This run uses the IHP SG13G2 PDK with a modified .lib file. The gates' delay, capacitance and power values were changed, so the results differ from those of the original IHP SG13G2. The other PDK files (.lef, .gds, wire RC) are unchanged.

[config.mk]
export PLATFORM = ihp-sg13g2
export DESIGN_NAME = piso_serial_tx
export DESIGN_NICKNAME = d
export VERILOG_FILES = /design/src/rtl/piso_pkg.sv /design/src/rtl/piso_bit_counter.sv /design/src/rtl/piso_serial_tx.sv
export SDC_FILE = /design/constraint.sdc
export NUM_CORES = 1
export LEC_CHECK = 0
export ABC_CLOCK_PERIOD_IN_PS = 3300
export BUFFER_PORTS_ARGS = -buffer_cell sg13g2_buf_2
export CAP_MARGIN = 15
export CORE_AREA = 18 18 81 84
export CTS_CLUSTER_DIAMETER = 200
export CTS_CLUSTER_SIZE = 5
export DETAILED_ROUTE_END_ITERATION = 7
export DIE_AREA = 0 0 99 102
export HOLD_SLACK_MARGIN = 0.05
export LIB_FILES = /design/modified/sg13g2_stdcell_typ_1p20V_25C.lib
export MAX_ROUTING_LAYER = Metal4
export PLACE_DENSITY = 0.65
export SYNTH_ARGS = -nofsm -noshare
export SYNTH_HDL_FRONTEND = slang
export SYNTH_SLANG_ARGS = --single-unit
[constraint.sdc]
create_clock -name clock -period 3.3 [get_ports clock]
set_input_delay 0.66 -clock clock [delete_from_list [all_inputs] [get_ports clock]]
set_output_delay 0.66 -clock clock [all_outputs]
set_load 0.01 [all_outputs]
[src/rtl/piso_pkg.sv]
// Shared types and helpers for the piso_serial_tx slice.
package piso_pkg;

  typedef enum logic {
    IDLE  = 1'b0,
    SHIFT = 1'b1
  } state_t;

  localparam int DEFAULT_WIDTH = 8;

  // Wide enough to hold WIDTH+1 (parity frame) without wrapping.
  function automatic int cnt_width(input int width);
    return $clog2(width + 2);
  endfunction

endpackage

[src/rtl/piso_bit_counter.sv]
// Clearable, enable-gated bit counter; terminal flags the frame's final bit.
module piso_bit_counter #(
  parameter int CNT_W = 4,
  parameter int LAST  = 7
) (
  input  logic clock,
  input  logic reset,
  input  logic clear,
  input  logic enable,
  output logic terminal
);

  logic [CNT_W-1:0] count_reg;

  always_ff @(posedge clock or negedge reset) begin
    if (!reset) begin
      count_reg <= '0;
    end else if (clear) begin
      count_reg <= '0;
    end else if (enable) begin
      count_reg <= count_reg + CNT_W'(1);
    end
  end

  assign terminal = (count_reg == CNT_W'(LAST));

endmodule

[src/rtl/piso_serial_tx.sv]
// LSB-first parallel-in/serial-out transmitter with valid/ready on both sides.
// Define PISO_PARITY_EN to append an even-parity bit to every frame.
module piso_serial_tx
  import piso_pkg::*;
#(
  parameter int WIDTH = DEFAULT_WIDTH
) (
  input  logic             clock,
  input  logic             reset,
  input  logic             load_valid,
  output logic             load_ready,
  input  logic [WIDTH-1:0] load_data,
  input  logic             ser_ready,
  output logic             ser_valid,
  output logic             ser_out,
  output logic             ser_last,
  output logic             busy
);

  localparam int CNT_W = cnt_width(WIDTH);
`ifdef PISO_PARITY_EN
  localparam int FRAME = WIDTH + 1;
`else
  localparam int FRAME = WIDTH;
`endif

  state_t           state_reg;
  logic             load_ready_reg;
  logic             ser_valid_reg;
  logic [FRAME-1:0] shreg_reg;
  logic [FRAME-1:0] shreg_next;
  logic [FRAME-1:0] load_word;
  logic             load_fire;
  logic             beat;
  logic             last_bit;

`ifdef PISO_PARITY_EN
  // Parity rides in the top shift-register bit so it leaves after the data.
  assign load_word = {^load_data, load_data};
`else
  assign load_word = load_data;
`endif

  genvar gi;
  generate
    for (gi = 0; gi < FRAME - 1; gi++) begin : g_shift
      assign shreg_next[gi] = shreg_reg[gi+1];
    end
  endgenerate
  assign shreg_next[FRAME-1] = 1'b0;

  assign load_fire = load_ready_reg & load_valid;
  assign beat      = ser_valid_reg & ser_ready;

  piso_bit_counter #(
    .CNT_W (CNT_W),
    .LAST  (FRAME - 1)
  ) u_bit_counter (
    .clock    (clock),
    .reset    (reset),
    .clear    (load_fire | (beat & last_bit)),
    .enable   (beat & ~last_bit),
    .terminal (last_bit)
  );

  // The last beat also shifts, leaving shreg all-zero so ser_out idles low.
  always_ff @(posedge clock or negedge reset) begin
    if (!reset) begin
      state_reg      <= IDLE;
      load_ready_reg <= 1'b1;
      ser_valid_reg  <= 1'b0;
      shreg_reg      <= '0;
    end else begin
      case (state_reg)
        IDLE: begin
          if (load_valid) begin
            state_reg      <= SHIFT;
            load_ready_reg <= 1'b0;
            ser_valid_reg  <= 1'b1;
            shreg_reg      <= load_word;
          end
        end
        SHIFT: begin
          if (ser_ready) begin
            shreg_reg <= shreg_next;
            if (last_bit) begin
              state_reg      <= IDLE;
              load_ready_reg <= 1'b1;
              ser_valid_reg  <= 1'b0;
            end
          end
        end
        default: begin
          state_reg      <= IDLE;
          load_ready_reg <= 1'b1;
          ser_valid_reg  <= 1'b0;
        end
      endcase
    end
  end

  assign load_ready = load_ready_reg;
  assign busy       = ~load_ready_reg;
  assign ser_valid  = ser_valid_reg;
  assign ser_out    = shreg_reg[0];
  assign ser_last   = last_bit;

endmodule

[ihp-sg13g2_excerpts/config.mk]
# From ihp-sg13g2/config.mk (excerpt)
# A value set with ?= is a default, which the design's own settings replace.
export DONT_USE_CELLS += \
sg13g2_lgcp_1 \
sg13g2_sighold \
sg13g2_slgcp_1 \
sg13g2_dfrbp_2
export CORE_MARGIN ?= 17.5
export PLACE_DENSITY ?= 0.65
export MIN_ROUTING_LAYER    ?= Metal2
export MAX_ROUTING_LAYER    ?= Metal5
[ihp-sg13g2_excerpts/tech.lef]
# From ihp-sg13g2/lef/sg13g2_tech.lef (excerpt)
LAYER Metal1
  TYPE ROUTING ;
  DIRECTION HORIZONTAL ;
  PITCH 0.42 ;
  WIDTH 0.16 ;
END Metal1
LAYER Metal2
  TYPE ROUTING ;
  DIRECTION VERTICAL ;
  PITCH 0.48 ;
  WIDTH 0.20 ;
END Metal2
LAYER Metal3
  TYPE ROUTING ;
  DIRECTION HORIZONTAL ;
  PITCH 0.42 ;
  WIDTH 0.20 ;
END Metal3
LAYER Metal4
  TYPE ROUTING ;
  DIRECTION VERTICAL ;
  PITCH 0.48 ;
  WIDTH 0.20 ;
END Metal4
LAYER Metal5
  TYPE ROUTING ;
  DIRECTION HORIZONTAL ;
  PITCH 0.42 ;
  WIDTH 0.20 ;
END Metal5
# From ihp-sg13g2/lef/sg13g2_stdcell.lef (excerpt)
SITE CoreSite
  CLASS CORE ;
  SIZE 0.48 BY 3.78 ;
END CoreSite
[ihp-sg13g2_excerpts/setRC.tcl]
# From ihp-sg13g2/setRC.tcl (excerpt)
# kohm/um and pF/um, for estimates until the routed wires are extracted.
set_layer_rc -layer Metal2 -resistance 2.53519E-03 -capacitance 1.69121E-04
set_layer_rc -layer Metal3 -resistance 1.54329E-03 -capacitance 1.82832E-04
set_layer_rc -layer Metal4 -resistance 6.31424E-04 -capacitance 1.66454E-04
set_layer_rc -layer Metal5 -resistance 6.84051E-04 -capacitance 8.57431E-05
set_wire_rc -signal -resistance 2.07259E-03 -capacitance 1.73072E-04
set_wire_rc -clock -resistance 2.48603E-03 -capacitance 1.44812E-04
[ihp-sg13g2_excerpts/modified/cells.lib]
/* Modified .lib (not the original IHP SG13G2 values) */
/* An excerpt, not the whole library; the values are the modified ones that the flow read. Cells:
   for some kinds of gate, the type with the most total area after synthesis. Some cells of the
   worst setup path after synthesis are included. Delay tables are given for some arcs of that path,
   cut to the rows and columns near its slews and loads. Of an arc's conditions, only those that set
   its delay on the path are kept. The other tables are samples, cut to their first index points.
   Everything else is left out. */
/* /design/modified/sg13g2_stdcell_typ_1p20V_25C.lib (modified) */
library (sg13g2_stdcell_typ_1p20V_25C) {
  delay_model : table_lookup;
  capacitive_load_unit (1,pf);
  leakage_power_unit : "1pW";
  time_unit : "1ns";
  voltage_unit : "1V";
  nom_voltage : 1.2;
  power_lut_template (POWER_7x7ds1) {
    variable_1 : input_transition_time;
    variable_2 : total_output_net_capacitance;
  }
  lu_table_template (TIMING_DELAY_7x7ds1) {
    variable_1 : input_net_transition;
    variable_2 : total_output_net_capacitance;
  }
  power_lut_template (passive_POWER_7x1ds1) {
    variable_1 : input_transition_time;
  }
  cell (sg13g2_a21oi_1) {
    area : 9.072;
    cell_leakage_power : 224.375;
    pin (Y) {
      direction : "output";
      function : "!((A1*A2)+B1)";
      timing () {
        related_pin : "B1";
        timing_sense : negative_unate;
        timing_type : combinational;
        when : "(A1 * !A2)";
        cell_fall (TIMING_DELAY_7x7ds1) {
          index_1 ("0.0966, 0.174");
          index_2 ("0.001, 0.0234");
          values ( \
            "0.0537392, 0.147038", \
            "0.0678837, 0.189123" \
          );
        }
      }
    }
    pin (A1) {
      direction : "input";
      capacitance : 0.00331531;
      rise_capacitance : 0.00328451;
      fall_capacitance : 0.00334611;
    }
    pin (A2) {
      direction : "input";
      capacitance : 0.00335444;
      rise_capacitance : 0.0034054;
      fall_capacitance : 0.00330348;
    }
    pin (B1) {
      direction : "input";
      capacitance : 0.00316612;
      rise_capacitance : 0.00324368;
      fall_capacitance : 0.00308857;
    }
  }
  cell (sg13g2_buf_8) {
    area : 23.5872;
    cell_leakage_power : 1309.18;
    pin (X) {
      direction : "output";
      function : "A";
      timing () {
        related_pin : "A";
        timing_sense : positive_unate;
        timing_type : combinational;
        cell_rise (TIMING_DELAY_7x7ds1) {
          index_1 ("0.0186, 0.0966, 0.174");
          index_2 ("0.001, 0.1872");
          values ( \
            "0.10336, 0.238115", \
            "0.173305, 0.310236", \
            "0.218811, 0.359374" \
          );
        }
      }
    }
    pin (A) {
      direction : "input";
      capacitance : 0.0093367;
      rise_capacitance : 0.00949265;
      fall_capacitance : 0.00918076;
    }
  }
  cell (sg13g2_dfrbpq_1) {
    area : 48.9888;
    cell_leakage_power : 566.673;
    pin (Q) {
      direction : "output";
      function : "IQ";
      timing () {
        related_pin : "CLK";
        timing_sense : non_unate;
        timing_type : rising_edge;
        cell_rise (TIMING_DELAY_7x7ds1) {
          index_1 ("0.0186, 0.0966");
          index_2 ("0.001, 0.0234, 0.039");
          values ( \
            "0.251662, 0.356705, 0.426444", \
            "0.312152, 0.41812, 0.488046" \
          );
        }
      }
    }
    pin (CLK) {
      direction : "input";
      capacitance : 0.00246502;
      rise_capacitance : 0.00264272;
      fall_capacitance : 0.00225769;
      internal_power () {
        rise_power (passive_POWER_7x1ds1) {
          index_1 ("0.0186, 0.0966, 0.174");
          values ( \
            "0.0082851, 0.00799537, 0.00801517" \
          );
        }
      }
    }
    pin (D) {
      direction : "input";
      capacitance : 0.00126346;
      rise_capacitance : 0.00125448;
      fall_capacitance : 0.00127245;
    }
    pin (RESET_B) {
      direction : "input";
      capacitance : 0.00452713;
      rise_capacitance : 0.00453597;
      fall_capacitance : 0.00451976;
    }
    ff (IQ,IQN) {
      clear : "RESET_B'";
      clocked_on : "CLK";
      next_state : "D";
    }
  }
  cell (sg13g2_inv_1) {
    area : 5.4432;
    cell_leakage_power : 65.5233;
    pin (Y) {
      direction : "output";
      function : "!(A)";
      timing () {
        related_pin : "A";
        timing_sense : negative_unate;
        timing_type : combinational;
        cell_rise (TIMING_DELAY_7x7ds1) {
          index_1 ("0.0186, 0.0966, 0.174");
          index_2 ("0.001, 0.0234");
          values ( \
            "0.0318753, 0.13159", \
            "0.0617418, 0.197437", \
            "0.0766619, 0.249597" \
          );
        }
      }
    }
    pin (A) {
      direction : "input";
      capacitance : 0.00312552;
      rise_capacitance : 0.00318193;
      fall_capacitance : 0.00306912;
    }
  }
  cell (sg13g2_mux2_1) {
    area : 18.144;
    cell_leakage_power : 438.483;
    pin (X) {
      direction : "output";
      function : "(!S*A0)+(S*A1)";
      timing () {
        related_pin : "S";
        timing_sense : negative_unate;
        timing_type : combinational;
        when : "(A0 * !A1)";
        cell_fall (TIMING_DELAY_7x7ds1) {
          index_1 ("0.0186, 0.0966");
          index_2 ("0.001, 0.0234");
          values ( \
            "0.195436, 0.288604", \
            "0.242509, 0.335576" \
          );
        }
      }
      internal_power () {
        related_pin : "S";
        rise_power (POWER_7x7ds1) {
          index_1 ("0.0186, 0.0966, 0.174");
          index_2 ("0.001, 0.0234");
          values ( \
            "0.00653527, 0.00680931", \
            "0.00646951, 0.00672965", \
            "0.00644705, 0.00665621" \
          );
        }
      }
    }
    pin (A0) {
      direction : "input";
      capacitance : 0.00297519;
      rise_capacitance : 0.00302062;
      fall_capacitance : 0.00292975;
    }
    pin (A1) {
      direction : "input";
      capacitance : 0.00308653;
      rise_capacitance : 0.00313178;
      fall_capacitance : 0.00304128;
    }
    pin (S) {
      direction : "input";
      capacitance : 0.00540383;
      rise_capacitance : 0.00545335;
      fall_capacitance : 0.00535431;
    }
  }
  cell (sg13g2_nand2b_1) {
    area : 9.072;
    cell_leakage_power : 177.493;
    pin (Y) {
      direction : "output";
      function : "!(!A_N*B)";
      timing () {
        related_pin : "A_N";
        timing_sense : positive_unate;
        timing_type : combinational;
        cell_rise (TIMING_DELAY_7x7ds1) {
          index_1 ("0.0186, 0.0966, 0.174");
          index_2 ("0.001, 0.0234");
          values ( \
            "0.0572989, 0.129319", \
            "0.0939852, 0.166634", \
            "0.117123, 0.190435" \
          );
        }
      }
    }
    pin (A_N) {
      direction : "input";
      capacitance : 0.00204038;
      rise_capacitance : 0.00206761;
      fall_capacitance : 0.00201316;
    }
    pin (B) {
      direction : "input";
      capacitance : 0.00275309;
      rise_capacitance : 0.00286078;
      fall_capacitance : 0.00264541;
    }
  }
  cell (sg13g2_nor2_1) {
    area : 7.2576;
    cell_leakage_power : 118.581;
    pin (Y) {
      direction : "output";
      function : "!(A+B)";
      timing () {
        related_pin : "B";
        timing_sense : negative_unate;
        timing_type : combinational;
        cell_rise (TIMING_DELAY_7x7ds1) {
          index_1 ("0.0186, 0.0966, 0.174");
          index_2 ("0.001, 0.0234");
          values ( \
            "0.0733685, 0.34752", \
            "0.120719, 0.420599", \
            "0.146296, 0.489449" \
          );
        }
      }
      internal_power () {
        related_pin : "B";
        rise_power (POWER_7x7ds1) {
          index_1 ("0.0186, 0.0966, 0.174");
          index_2 ("0.001, 0.0234, 0.039");
          values ( \
            "0.00229732, 0.00272701, 0.00272959", \
            "0.00221153, 0.00246651, 0.00250304", \
            "0.00237001, 0.00244376, 0.00246334" \
          );
        }
      }
    }
    pin (A) {
      direction : "input";
      capacitance : 0.00237173;
      rise_capacitance : 0.0023495;
      fall_capacitance : 0.00239396;
    }
    pin (B) {
      direction : "input";
      capacitance : 0.00227687;
      rise_capacitance : 0.00233436;
      fall_capacitance : 0.00221937;
    }
  }
  cell (sg13g2_o21ai_1) {
    area : 9.072;
    cell_leakage_power : 245.682;
    pin (Y) {
      direction : "output";
      function : "!((A1+A2)*B1)";
      timing () {
        related_pin : "A1";
        timing_sense : negative_unate;
        timing_type : combinational;
        cell_rise (TIMING_DELAY_7x7ds1) {
          index_1 ("0.0186, 0.0966, 0.174");
          index_2 ("0.001, 0.0234, 0.039");
          values ( \
            "0.0949149, 0.31755, 0.469997", \
            "0.135395, 0.363565, 0.516414", \
            "0.161715, 0.402946, 0.556355" \
          );
        }
      }
    }
    pin (A1) {
      direction : "input";
      capacitance : 0.00289953;
      rise_capacitance : 0.00297919;
      fall_capacitance : 0.00281987;
    }
    pin (A2) {
      direction : "input";
      capacitance : 0.00287292;
      rise_capacitance : 0.00303368;
      fall_capacitance : 0.00271215;
    }
    pin (B1) {
      direction : "input";
      capacitance : 0.00276028;
      rise_capacitance : 0.00283767;
      fall_capacitance : 0.00268289;
    }
  }
  cell (sg13g2_xor2_1) {
    area : 14.5152;
    cell_leakage_power : 190.362;
    pin (X) {
      direction : "output";
      function : "(A^B)";
      timing () {
        related_pin : "A";
        timing_sense : non_unate;
        timing_type : combinational;
        cell_rise (TIMING_DELAY_7x7ds1) {
          index_1 ("0.0186, 0.0966, 0.174");
          index_2 ("0.001, 0.0234");
          values ( \
            "0.101009, 0.327947", \
            "0.150224, 0.384879", \
            "0.180342, 0.432804" \
          );
        }
      }
    }
    pin (A) {
      direction : "input";
      capacitance : 0.00505584;
      rise_capacitance : 0.00511601;
      fall_capacitance : 0.00499565;
    }
    pin (B) {
      direction : "input";
      capacitance : 0.00451934;
      rise_capacitance : 0.00459076;
      fall_capacitance : 0.00444792;
    }
  }
}
(results with the modified .lib)
# After elaboration in Yosys (flattened, before gate mapping)
# Cells that the tools add are included.
totals:
  ff_bits: 15
  input_bits: 12
  output_inout_bits: 5
  wordCells: 38
op_classes:
  addsub: 1
  n_eq_ne: 4
  mux: 17
  bitwise_logic: 8
  reduce_logical: 3
ops:
  columns: ["operator", "count"]
  rows:
  - ["8-bit two-way mux", 2]
  - ["8-bit case mux with 2 select lines", 1]
  - ["1-bit two-way mux", 9]
  - ["4-bit two-way mux", 2]
  - ["1-bit case mux with 2 select lines", 3]
  - ["4-bit by 1-bit adder with 4-bit output (second input constant)", 1]
  - ["1-bit bitwise AND", 4]
  - ["4-bit by 3-bit equality test with 1-bit output (second input constant)", 1]
  - ["2-bit inequality test (second input constant)", 2]
  - ["1-bit NOT", 3]
  - ["3-bit AND reduction", 1]
  - ["2-bit by 1-bit inequality test with 1-bit output (second input constant)", 1]
  - ["2-bit AND reduction", 1]
  - ["2-bit nonzero test", 1]
  - ["1-bit OR", 1]

# Logic depth before layout (Yosys ltp)
depth:
  depth_word: 5
  ltp_mapped: 4
  mapped_depth_nobuf: 3

# Hierarchy
# From an unflattened synthesis, not the netlist that was laid out.
unflattened:
  hier_cells: 85
  hier_area_um2: 1502.3
modules_own_cells:
  columns: ["module", "n_inst", "cells_each", "area_per_inst_um2"]
  rows:
  - ["piso_serial_tx", 1, 68, 1172.1]
  - ["piso_bit_counter", 1, 17, 330.2]

# Worst setup path before layout
# No wires, ideal clock.
synth_path:
  kind: "input to register"
  startpoint: "in load_valid"
  endpoint: "reg shreg_reg[0]"
  setup_ns: 0.207
  arrival_time_ns: 1.182
  setup_slack_ns: 1.911
  cell_stages: 4
  path_buffers: 1
  cell_sequence: "buf_8 mux2_1 nor2_1 a21oi_1"
synth_between:
  elab_chain_cells: 2
synth_lines:
  columns: ["item", "line_no", "rtl"]
  rows:
  - ["start: declaration", "piso_serial_tx.sv:10", "input logic load_valid,"]
  - ["2-bit inequality test (no source line)", null, null]
  - ["2-bit AND reduction (no source line)", null, null]
  - ["end signal: assignment", "piso_serial_tx.sv:80", "shreg_reg <= load_word;"]
  - ["end signal: assignment", "piso_serial_tx.sv:85", "shreg_reg <= shreg_next;"]
  - ["end: declaration", "piso_serial_tx.sv:30", "logic [FRAME-1:0] shreg_reg;"]
# Every way passes these cells.
# A chain may end at the register's enable or synchronous reset.

# Worst setup path after layout
layout_path:
  startpoint: "reg u_bit_counter.count_reg[0]"
  endpoint: "out ser_last"
layout_between:
  elab_chain_cells: 1
layout_lines:
  columns: ["item", "line_no", "rtl"]
  rows:
  - ["start: declaration", "piso_bit_counter.sv:13", "logic [CNT_W-1:0] count_reg;"]
  - ["start signal: assignment", "piso_bit_counter.sv:21", "count_reg <= count_reg + CNT_W'(1);"]
  - ["4-bit by 3-bit equality test with 1-bit output", "piso_bit_counter.sv:25", "assign terminal = (count_reg == CNT_W'(LAST));"]
  - ["end: declaration", "piso_serial_tx.sv:16", "output logic ser_last,"]
# Every way passes these cells.

# Cells and area after synthesis, for the excerpt's cell types
synth_cells_by_type:
  columns: ["lib_cell", "count", "area_um2"]
  rows:
  - ["dfrbpq_1", 15, 734.8]
  - ["mux2_1", 7, 127.0]
  - ["nor2_1", 14, 101.6]
  - ["a21oi_1", 10, 90.7]
  - ["nand2b_1", 8, 72.6]
  - ["o21ai_1", 8, 72.6]
  - ["buf_8", 2, 47.2]
  - ["xor2_1", 3, 43.5]
  - ["inv_1", 3, 16.3]
  - ["types not in the excerpt (9)", 12, 123.4]
  - ["all cells", 82, 1429.7]

# Slew, load and delay along the worst setup path after synthesis
# No wires, ideal clock.
synth_launch:
  kind: "input to register"
  port_arrival_ns: 0.6600
synth_arcs:
  columns: ["lib_cell", "pins", "edge_in_out", "input_slew_ns", "fanout", "load_cap_pF", "cell_delay_ns", "t_out_ns"]
  rows:
  - ["buf_8", "A to X", "rise to rise", 0.0000, 10, 0.0435, 0.1174, 0.7774]
  - ["mux2_1", "S to X", "rise to fall", 0.0632, 1, 0.0022, 0.2274, 1.0048]
  - ["nor2_1", "B to Y", "fall to rise", 0.0487, 1, 0.0032, 0.1201, 1.1248]
  - ["a21oi_1", "B1 to Y", "rise to fall", 0.1061, 1, 0.0013, 0.0566, 1.1815]
synth_path_end:
  arrival_time_ns: 1.1815
  required_time_ns: 3.0925
  setup_slack_ns: 1.9110

(results with the modified .lib)
==> out/qor.csv <==
metric,value,unit
finalHoldViolations,0,
power.density,268,mW/mm²
grt_max_degree,9,
drc,0,
grt_pass1_wl,3.85,mm
vias,604,
initial_utilization,0.357,
place_congestion,0.588,
yosysWarningCount,1,
htree_levels,2,
numCtsBuffers,5,
routed_wl,2.33,mm
ios,17,
p_switching,113,µW
max-slew-margin-rel,0.851,
portBuffers,16,
startpoint,u_bit_counter.count_reg[0],
pwr-share-clk,0.162,
vias_per_cell,5.59,
fp.dieArea,0.0101,mm²
final_util,0.403,
cpPeakStageDelay,0.38,ns
worst-slew-pin-transition,0.375,ns
die_h,102,µm
worstPathMaxFanout,4,
drive_above_1_share,0.204,
clk_pin_slew_worst_paths,0.10,ns
ir_drop,0.00110,V
syn-num-nets,94,
antenna_found_initial,0,
fin_skew,0.0210,ns
synth-seq-area-share,0.514,
p_int,320,µW
slowest_stage,dfrbpq_1,
max_cap_violations,0,
cts_sinks,15,
taps,0,
synth.distinct_cells,18,
fillers,276,
syn_area,0.00143,mm²
drv_fanout,0,
final.setup.tns,0,ns
endpoint_kind,primary output,
cts_hold_buf,0,
hpwlAfterDp,1.81,mm
hp-class,flip-flop to flip-flop,
ant_nets,0,
metal4_length,22,µm
start_kind,flip-flop,
gr-total-overflow,0,
final_common_cell,buf_2,
mostFrequentLayoutCells,"buf_2 (21), dfrbpq_1 (15), nor2_1 (14)",
pwr-share-seq,0.614,
max_freq,500,MHz
core-area,0.00401,mm²
synth-seq-cells,15,
row_count,17,
clockRootBuffer,buf_2,
r2r_start,u_bit_counter.count_reg[0],
num_antenna_cells,0,
setup_violations,0,
critPathBufInv,1,
nNetsFinal,121,
cts.repair.resized,0,
p_sw_frac,0.261,
leakagePower,278,nW
grt_pass1_vias,651,
syn_to_final_growth,12.9,%
fin_crit_sh,0.606,
share_comb_of_total_power,0.224,
hold_path.startpoint,shreg_reg[7],
wl_per_cell,21.6,µm
critPathTopFamily,flip-flops,
status,finished clean,
detailroute.wirelength.metal3,1.05,mm
fp.dieW,99,µm
avgSynthCellArea,17.4,µm²
largest_register_ffs,8,
grt_usage,0.0503,
crit_chain,"nand3_1, nor2_1, buf_2",
detail_route.iter0.violations,28,
worstSkewPairLatency,0.38,ns
cts_tree,done,
critPathArrivalTime,1.34,ns
post-cts-setup-buffers,0,
rsz0062_at_grt,false,
dr.pass1.iters,4,
crit_required,2.64,ns
drv_slew,0,
synth_cells,82,
period_minus_slack,2.00,ns
metal2Wirelength,1.26,mm
clockBufferDepth,2,
critical_path_class,flip-flop to primary output,
## power groups by stage
stage	registers, mW	clock network (mW)	logic (mW)
3_5_place_dp	0.271	0	0.0981
4_1_cts	0.267	0.0732	0.0985
2_1_floorplan	0.267	0	0.0628
6_report	0.266	0.0703	0.0969
5_1_grt	0.273	0.0830	0.110
3_3_place_gp	0.270	0	0.0954
## cell type report
| cell class | count | area [µm²] | share of cell area |
|---|---|---|---|
| Timing Repair Buffer | 24 | 203 | 0.126 |
| Sequential cell | 15 | 735 | 0.455 |
| Clock buffer | 6 | 52.6 | 0.0326 |
| Inverter | 3 | 16.3 | 0.0101 |
| Multi-Input combinational cell | 60 | 608 | 0.376 |
## worst paths after layout
kind | end | slack [ns] | cells past startpoint
min in group asynchronous | state_reg | 0.68 | 1
max in group asynchronous | u_bit_counter.count_reg[2] | 2.13 | 2
max reg2reg | state_reg | 2.06 | 3
min | shreg_reg[7] | 0.49 | 2
min reg2reg | shreg_reg[7] | 0.49 | 2
max | ser_last | 1.30 | 3
## through the flow
step | area (µm²) | hold WS, ns | total power, mW | setup slack, ns | cells
detailed placement | 1560 | 0.462 | 0.369 | 1.31 | 102
floorplan | 1430 | 0.425 | 0.329 | 1.91 | 82
global placement | 1560 | 0.452 | 0.366 | 1.35 | 102
global route | 1610 | 0.532 | 0.466 | 1.11 | 108
finish | 1610 | 0.493 | 0.433 | 1.30 | 108
CTS | 1610 | 0.499 | 0.438 | 1.27 | 108
## worst register-to-register path, delay by kind of cell (launching register included)
kind / cells / stage delay [ns]
simple gates: 3 / 0.67
flops: 1 / 0.38
## per-layer routing
| layer | global-route usage | share of wire |
|---|---|---|
| Metal2 | 0.0860 | 0.54 |
| Metal3 | 0.0617 | 0.45 |
| Metal4 | 0 | 0.0094 |
| Metal5 | - | 0 |
## synthesized netlist by cell type
library cell	number	area [µm²]
a21oi_1	10	90.7
buf_2	1	9.07
buf_4	1	14.5
buf_8	2	47.2
dfrbpq_1	15	735
inv_1	3	16.3
mux2_1	7	127
nand2_1	2	14.5
nand2b_1	8	72.6
nand3_1	2	18.1
nand3b_1	1	12.7
nand4_1	1	10.9
nor2_1	14	102
nor2b_1	2	18.1
nor3_1	1	9.07
nor3_2	1	16.3
o21ai_1	8	72.6
xor2_1	3	43.5
## cell families (layout without fill, tap and decap cells)
| logic type | after synthesis | count (layout) | synth area share |
|---|---|---|---|
| AOI/OAI and AO/OA | 18 | 18 | 0.114 |
| xor gates and xnor gates | 3 | 3 | 0.0305 |
| buffers and inverters | 7 | 33 | 0.0609 |
| DFF | 15 | 15 | 0.514 |
| muxes | 7 | 7 | 0.0888 |
| and+or+nand+nor | 32 | 32 | 0.192 |
Power figures use the tool's default switching activity.
